[src/rtl/rename_free_list_ckpt_pkg.sv]
// Shared helpers for the rename free list.
//   pb_w/ab_w/cb_w/nb_w : index/count widths derived from the pool parameters
//   popcount            : set-bit count of a (zero-extended) preg vector
package rename_free_list_ckpt_pkg;

  // Widest pool popcount() accepts; narrower vectors are zero-extended.
  localparam int unsigned POP_MAX_W = 1024;

  // Index width of an n-entry space; never below 1 bit.
  function automatic int unsigned pb_w(input int unsigned n);
    return (n <= 1) ? 1 : $clog2(n);
  endfunction

  // Width able to hold the count value n itself.
  function automatic int unsigned ab_w(input int unsigned n);
    return $clog2(n + 1);
  endfunction

  function automatic int unsigned cb_w(input int unsigned n);
    return pb_w(n);
  endfunction

  function automatic int unsigned nb_w(input int unsigned n);
    return ab_w(n);
  endfunction

  function automatic int unsigned popcount(input logic [POP_MAX_W-1:0] v);
    int unsigned c;
    c = 0;
    for (int i = 0; i < POP_MAX_W; i++) c += int'(v[i]);
    return c;
  endfunction

endpackage

[src/rtl/rename_free_list_ckpt_pick.sv]
// pick_lowest_n: selects the K lowest set bits of a free vector.
//   free_i   : candidate vector
//   onehot_o : per slot one-hot mask of the selected bit (0 if none left)
//   idx_o    : per slot encoded index of that bit (0 if none left)
//   found_o  : per slot, a bit was available
// Slot k sees the vector with the bits chosen by slots 0..k-1 cleared.
module pick_lowest_n
  import rename_free_list_ckpt_pkg::*;
#(
  parameter int unsigned N  = 64,
  parameter int unsigned K  = 4,
  localparam int unsigned PB = pb_w(N)
) (
  input  logic [N-1:0]           free_i,
  output logic [K-1:0][N-1:0]    onehot_o,
  output logic [K-1:0][PB-1:0]   idx_o,
  output logic [K-1:0]           found_o
);

  always_comb begin
    logic [N-1:0] rem;
    rem      = free_i;
    onehot_o = '0;
    idx_o    = '0;
    found_o  = '0;
    for (int k = 0; k < K; k++) begin
      // two's-complement trick isolates the lowest set bit
      onehot_o[k] = rem & (~rem + N'(1));
      found_o[k]  = |rem;
      for (int i = 0; i < N; i++)
        if (onehot_o[k][i]) idx_o[k] = idx_o[k] | PB'(i);
      rem = rem & ~onehot_o[k];
    end
  end

endmodule

[src/rtl/rename_free_list_ckpt.sv]
// rename_free_list_ckpt: physical-register free list with branch checkpoints.
//   i_clk/i_rst                 clock, async active-high reset
//   i_ret_valid/i_ret_preg      up to RET_W pregs freed per cycle by commit
//   i_alloc_valid/i_alloc_count allocation request (1..ALLOC_W pregs)
//   o_alloc_ready               request accepted this cycle
//   o_alloc_vld/o_alloc_preg    registered grant, one cycle after acceptance
//   i_ckpt_take/i_ckpt_id       open a checkpoint
//   i_restore/i_restore_id      mispredict: free every preg granted since the checkpoint
//   i_ckpt_release              close checkpoints (mask)
//   o_avail_count               registered number of free pregs
//   o_err_dbl_free              sticky double-free flag
module rename_free_list_ckpt
  import rename_free_list_ckpt_pkg::*;
#(
  parameter int unsigned NUM_PREGS = 64,
  parameter int unsigned NUM_ARCH  = 32,
  parameter int unsigned ALLOC_W   = 4,
  parameter int unsigned RET_W     = 4,
  parameter int unsigned NUM_CKPT  = 4,
  localparam int unsigned PB = pb_w(NUM_PREGS),
  localparam int unsigned AB = ab_w(ALLOC_W),
  localparam int unsigned CB = cb_w(NUM_CKPT),
  localparam int unsigned NB = nb_w(NUM_PREGS)
) (
  input  logic                  i_clk,
  input  logic                  i_rst,
  input  logic [RET_W-1:0]      i_ret_valid,
  input  logic [RET_W*PB-1:0]   i_ret_preg,
  input  logic                  i_alloc_valid,
  input  logic [AB-1:0]         i_alloc_count,
  output logic                  o_alloc_ready,
  output logic [ALLOC_W-1:0]    o_alloc_vld,
  output logic [ALLOC_W*PB-1:0] o_alloc_preg,
  input  logic                  i_ckpt_take,
  input  logic [CB-1:0]         i_ckpt_id,
  input  logic                  i_restore,
  input  logic [CB-1:0]         i_restore_id,
  input  logic [NUM_CKPT-1:0]   i_ckpt_release,
  output logic [NB-1:0]         o_avail_count,
  output logic                  o_err_dbl_free
);

  typedef struct packed {
    logic                 valid;
    logic [NUM_PREGS-1:0] since;  // pregs granted after this branch
  } ckpt_t;

  function automatic logic [NUM_PREGS-1:0] reset_free();
    logic [NUM_PREGS-1:0] f;
    for (int i = 0; i < NUM_PREGS; i++) f[i] = (i >= NUM_ARCH);
    return f;
  endfunction

  logic [NUM_PREGS-1:0]        free_q, free_d;
  logic [NB-1:0]               avail_q, avail_d;
  logic [ALLOC_W-1:0]          vld_q, vld_d;
  logic [ALLOC_W-1:0][PB-1:0]  preg_q, preg_d;
  logic                        err_q, err_d;
  ckpt_t                       ckpt_q [NUM_CKPT];
  ckpt_t                       ckpt_d [NUM_CKPT];

  logic [ALLOC_W-1:0][NUM_PREGS-1:0] pick_oh;
  logic [ALLOC_W-1:0][PB-1:0]        pick_idx;
  logic [ALLOC_W-1:0]                pick_found;

  logic                 fire;
  logic [AB-1:0]        eff_cnt;
  logic [ALLOC_W-1:0]   slot_grant;
  logic [NUM_PREGS-1:0] grant_mask, ret_mask, restore_mask;
  logic                 dbl;
  logic                 take_en;

  // Selection looks only at the registered free vector, so same-cycle
  // retires can never be handed out before they are registered.
  pick_lowest_n #(.N(NUM_PREGS), .K(ALLOC_W)) u_pick (
    .free_i   (free_q),
    .onehot_o (pick_oh),
    .idx_o    (pick_idx),
    .found_o  (pick_found)
  );

  // Ready needs a full ALLOC_W worth of pregs regardless of count, which
  // keeps it a function of registered state (plus restore) only.
  assign o_alloc_ready = !i_restore && (avail_q >= NB'(ALLOC_W));
  assign fire          = i_alloc_valid && o_alloc_ready;
  assign eff_cnt       = (i_alloc_count > AB'(ALLOC_W)) ? AB'(ALLOC_W) : i_alloc_count;
  assign take_en       = i_ckpt_take && !i_restore;

  always_comb begin
    for (int k = 0; k < ALLOC_W; k++)
      slot_grant[k] = fire && (AB'(k) < eff_cnt) && pick_found[k];
  end

  always_comb begin
    grant_mask = '0;
    vld_d      = '0;
    preg_d     = '0;
    for (int k = 0; k < ALLOC_W; k++) begin
      if (slot_grant[k]) begin
        grant_mask = grant_mask | pick_oh[k];
        vld_d[k]   = 1'b1;
        preg_d[k]  = pick_idx[k];
      end
    end
  end

  // Retire decode; a preg already free, or already named by a lower slot
  // this cycle, is a double free. The bit is still marked free.
  always_comb begin
    logic [PB-1:0] p;
    p        = '0;
    ret_mask = '0;
    dbl      = 1'b0;
    for (int r = 0; r < RET_W; r++) begin
      if (i_ret_valid[r]) begin
        p = i_ret_preg[r*PB +: PB];
        if (free_q[p] || ret_mask[p]) dbl = 1'b1;
        ret_mask[p] = 1'b1;
      end
    end
  end

  assign restore_mask = i_restore ? ckpt_q[i_restore_id].since : '0;
  assign free_d       = (free_q & ~grant_mask) | ret_mask | restore_mask;
  assign avail_d      = NB'(popcount(POP_MAX_W'(free_d)));
  assign err_d        = err_q | dbl;

  // Priority (lowest to highest): accumulate grants, take, release, restore.
  // A take clears since[], so grants in its own cycle are never recorded.
  always_comb begin
    for (int j = 0; j < NUM_CKPT; j++) begin
      ckpt_d[j] = ckpt_q[j];
      if (ckpt_q[j].valid) ckpt_d[j].since = ckpt_q[j].since | grant_mask;
      if (take_en && (i_ckpt_id == CB'(j))) begin
        ckpt_d[j].valid = 1'b1;
        ckpt_d[j].since = '0;
      end
      if (i_ckpt_release[j]) begin
        ckpt_d[j].valid = 1'b0;
        ckpt_d[j].since = '0;
      end
      if (i_restore && (i_restore_id == CB'(j))) begin
        ckpt_d[j].valid = 1'b0;
        ckpt_d[j].since = '0;
      end
    end
  end

  always_ff @(posedge i_clk or posedge i_rst) begin
    if (i_rst) begin
      free_q  <= reset_free();
      avail_q <= NB'(NUM_PREGS - NUM_ARCH);
      vld_q   <= '0;
      preg_q  <= '0;
      err_q   <= 1'b0;
      for (int j = 0; j < NUM_CKPT; j++) ckpt_q[j] <= '0;
    end else begin
      free_q  <= free_d;
      avail_q <= avail_d;
      vld_q   <= vld_d;
      preg_q  <= preg_d;
      err_q   <= err_d;
      for (int j = 0; j < NUM_CKPT; j++) ckpt_q[j] <= ckpt_d[j];
    end
  end

  assign o_alloc_vld    = vld_q;
  assign o_alloc_preg   = preg_q;
  assign o_avail_count  = avail_q;
  assign o_err_dbl_free = err_q;

endmodule

[config.mk]
export PLATFORM = asap7
export DESIGN_NAME = rename_free_list_ckpt
export DESIGN_NICKNAME = d
export VERILOG_FILES = /design/src/rtl/rename_free_list_ckpt_pkg.sv /design/src/rtl/rename_free_list_ckpt_pick.sv /design/src/rtl/rename_free_list_ckpt.sv
export SDC_FILE = /design/constraint.sdc
export NUM_CORES = 2
export LEC_CHECK = 0
export ABC_AREA = 0
export BUFFER_PORTS_ARGS = -buffer_cell BUFx2_ASAP7_75t_R
export CAP_MARGIN = 0
export CORE_ASPECT_RATIO = 1.1
export CORE_UTILIZATION = 35
export CORNER = WC
export CTS_BUF_LIST = BUFx4_ASAP7_75t_R BUFx8_ASAP7_75t_R
export CTS_CLUSTER_DIAMETER = 5
export CTS_CLUSTER_SIZE = 28
export DETAILED_ROUTE_END_ITERATION = 7
export SETUP_SLACK_MARGIN = 5.0
export SYNTH_ARGS = -nofsm -noshare
export SYNTH_HDL_FRONTEND = slang
export SYNTH_SLANG_ARGS = --single-unit
[constraint.sdc]
# times in ps, capacitances in fF
create_clock -name i_clk -period 3430 [get_ports i_clk]
set_input_delay 343 -clock i_clk [delete_from_list [all_inputs] [get_ports i_clk]]
set_output_delay 343 -clock i_clk [all_outputs]
set_load 0.5 [all_outputs]
==> results by group <==
Drt
  – Drt drc: 0
  – Vias/cell: 10.43
  – Wirelength, routed: 22,950 um
  – M4 WL: between 4000 and 5000 um
  – 1st-pass router iterations: 5
  – Antenna violation net count after detailed routing: 0
  – Highest metal used: M7
  – First DRT Iteration DRCs: 2,224
  – DR WL/cell: 4.528 um
  – Routed via count: 52,854
  – M3 WL post-DR: 10,560 um
  – M2 WL: 6453 um

Timing
  – Hold Fails Final Rpt: 0
  – Final worst-path cycle share: 88.34%
  – Peak Freq: 330.0 MHz
  – Normalized max-slew margin: under 10%
  – Max-slew violation count: 0
  – Clock Skew: approximately 12 ps
  – Finish-stage setup viols: 0
  – Worst slew pin tran: slightly below 300 ps
  – Final Critical Period: 3030 ps
  – Fin Setup TNS: 0 ps
  – RSZ-0062 raised after global routing: false

Critical path
  – Critical path fanouts, max: 43
  – Slowest cell on crit path: AND4x1
  – CP peak stage delay: 185 ps
  – R2r startpoint: free_q[1]
  – Crit path DAT: 3141 ps
  – Req. time, crit path: roughly 3500 ps
  – R2r worst-path depth: 34
  – Critical Path Source: free_q[1]
  – R2R setup slack: 400 ps
  – R2R Path End: o_avail_count[5]
  – Setup crit end kind: register
  – Critical Path Most Common Cell: FAx1
  – Crit start category: register
  – Crit Path Class: register to register

Global route
  – Largest net degree at the start of global routing: 80
  – GRT Overall Usage: 15.58%
  – Number of global-route vias before repair: 42,409
  – Congestion Overflow GR: 0
  – First-pass GRT wire length: 30,800 um

Yosys
  – YS warnings: 1
  – Synth top cells by count: AO21x1, INVx1, DFFASRHQNx1
  – Ys flop type: DFFASRHQNx1
  – Seq/Total Area, Yosys: approximately a quarter
  – Synth async-reset ratio: 100.0%
  – Avg Inst Size Synth: between 0.1 and 0.15 um2
  – Distinct cells, synth: 52
  – Top cells by area, synth: DFFASRHQNx1, AO21x1, AND3x1
  – Synthesized area: 530.9 um2
  – Top cell type by total area after synthesis: DFFASRHQNx1
  – Count leader, synth: AO21x1
  – Synth Instances: roughly 4,400
  – #FFs+latches synth: 360
  – Share of the synthesized area in the top cell type: 25.71%

Floorplanning
  – Die H: 42.85 um
  – Core Region: 1502 um2
  – Initial Utilization: 35.34%
  – Die Area: 1677 um2
  – Row count: 150
  – Die width: 39.13 um
  – I/O pin total: 81

Placement
  – Area after DPL: 543.2 um2
  – Dpl hpwl: 17,790 um
  – Port Buf Inserts: 80
  – Routability Congestion: 0.7469

CTS
  – Clock Tree Buf Depth: 3
  – Clock slew at reported path FFs: 21 ps
  – Number of CTS-inserted buffers: 70
  – CTS tree: done
  – Root buffer cell: BUFx8
  – H-tree depth: 3
  – Total setup buffers inserted after CTS: 0
  – CTS Sinks: 360
  – # resized after CTS: 0
  – Worst skew pair latency: 146 ps
  – Hold Buf Count CTS: 0

Finish
  – Fillcell total: 7,539
  – Layout area overhead: 5.979%
  – Share of cells above drive strength 1: between 20 and 25%
  – Multi-input gate area: 350.5 um2
  – # diodes: 0
  – # nets final: 4,735
  – Finished Cell Area: 562.6 um2
  – FF+latch area: 136.5 um2

Worst hold path
  – Min-Delay Startpoint: ckpt_q[177]
  – Hold EP: ckpt_q[177]
  – Hold crit path type: register to register
  – Hold path depth: 1

Outcome
  – Status: finished, final reports clean

Power
  – Worst vdd ir: roughly 0.0012 V
  – Leakage power total: 6.412 uW
  – Pwr Density: 771.6 nW/um2

Job
  – Maxcap violations: 0
placed cells by master, fill, tap and decap left out, drive strengths merged, types with 31 or more instances in the layout:
cell type / n
AOI21: 73
AND2: 221
TIEHI: 360
AND5: 70
AND3: 282
FA: 54
AO221: 83
BUF: 235
AO31: 33
AO32: 152
INV: 444
OAI21: 116
DFFASRHQN: 360
OA211: 138
OR5: 46
OAI22: 139
AO22: 31
OR4: 117
OR3: 167
NOR2: 269
OR2: 127
AO21: 482
OA21: 83
NAND2: 217
AND4: 221
kinds of logic after synthesis:
| family | Yosys count | share of synthesized area, % |
|---|---|---|
| simple gates | 1764 | 31.19 |
| compound gates | 1436 | 31.79 |
| buf+inv | 746 | 8.264 |
| flops | 360 | 25.71 |
| fa+ha+maj | 65 | 2.348 |
| xor+xnor | 23 | 0.6948 |
| other cells | 1 | 0.008239 |
state kept, by name, indices dropped and copies added (netlist names):
register and count:
ckpt_q 260, o_alloc_vld 4, o_avail_count 7, o_alloc_preg 24, o_err_dbl_free 1, free_q 64
worst max-delay path: cells and delay by family, from the launching register on:
| family | cells | cell delay, ps |
|---|---|---|
| compound gates | 9 | 581 |
| xor+xnor | 1 | 53 |
| fa+ha+maj | 8 | 836 |
| buf+inv | 6 | 411 |
| flops | 1 | 79 |
| simple gates | 10 | 993 |
where the power goes:
part	total, uW	switching, uW	internal (uW)	leakage [uW]
combinational	241	135	100	5.34
clock	119	49.5	69.6	0.338
sequential	73.8	3.38	69.7	0.731
how the worst max path moves through the flow:
stage,to,slack (ps)
finish,o_avail_count[5],400
global route,o_avail_count[5],343
CTS,o_avail_count[5],482
detailed placement,o_avail_count[5],488
global placement,o_avail_count[5],509
floorplan,free_q[32],819
layout make-up:
cell class / instances / share of cell area [%]
Clock inverter: 40 / 0.8266
Tie cell: 360 / 2.799
Clock buffer: 87 / 2.628
Timing Repair Buffer: 148 / 2.021
Tap cell: 376 / 1.949
Inverter: 409 / 3.224
Sequential cell: 360 / 24.26
Multi-Input combinational cell: 3288 / 62.30
layer usage:
metal  up-vias  track usage (%)
M7           -          0.02624
M5          60            6.632
M3        6358            30.25
M2       28737            31.49
M1       16495                -
M6           2                0
M4        1202            8.367
per-stage QoR:
stage,power (uW),std cells,util [%],setup WS [ps],hold WS [ps]
3_5_place_dp,312.0,4941,36.15,487.8,83.00
2_1_floorplan,279.1,4754,-,819.2,78.77
5_1_grt,446.9,5068,37.45,343.4,84.47
6_report,434.1,5068,37.45,399.9,82.57
3_3_place_gp,311.3,4941,36.15,509.3,82.04
4_1_cts,430.8,5068,37.45,481.7,82.79
Power figures use the tool's default switching activity.
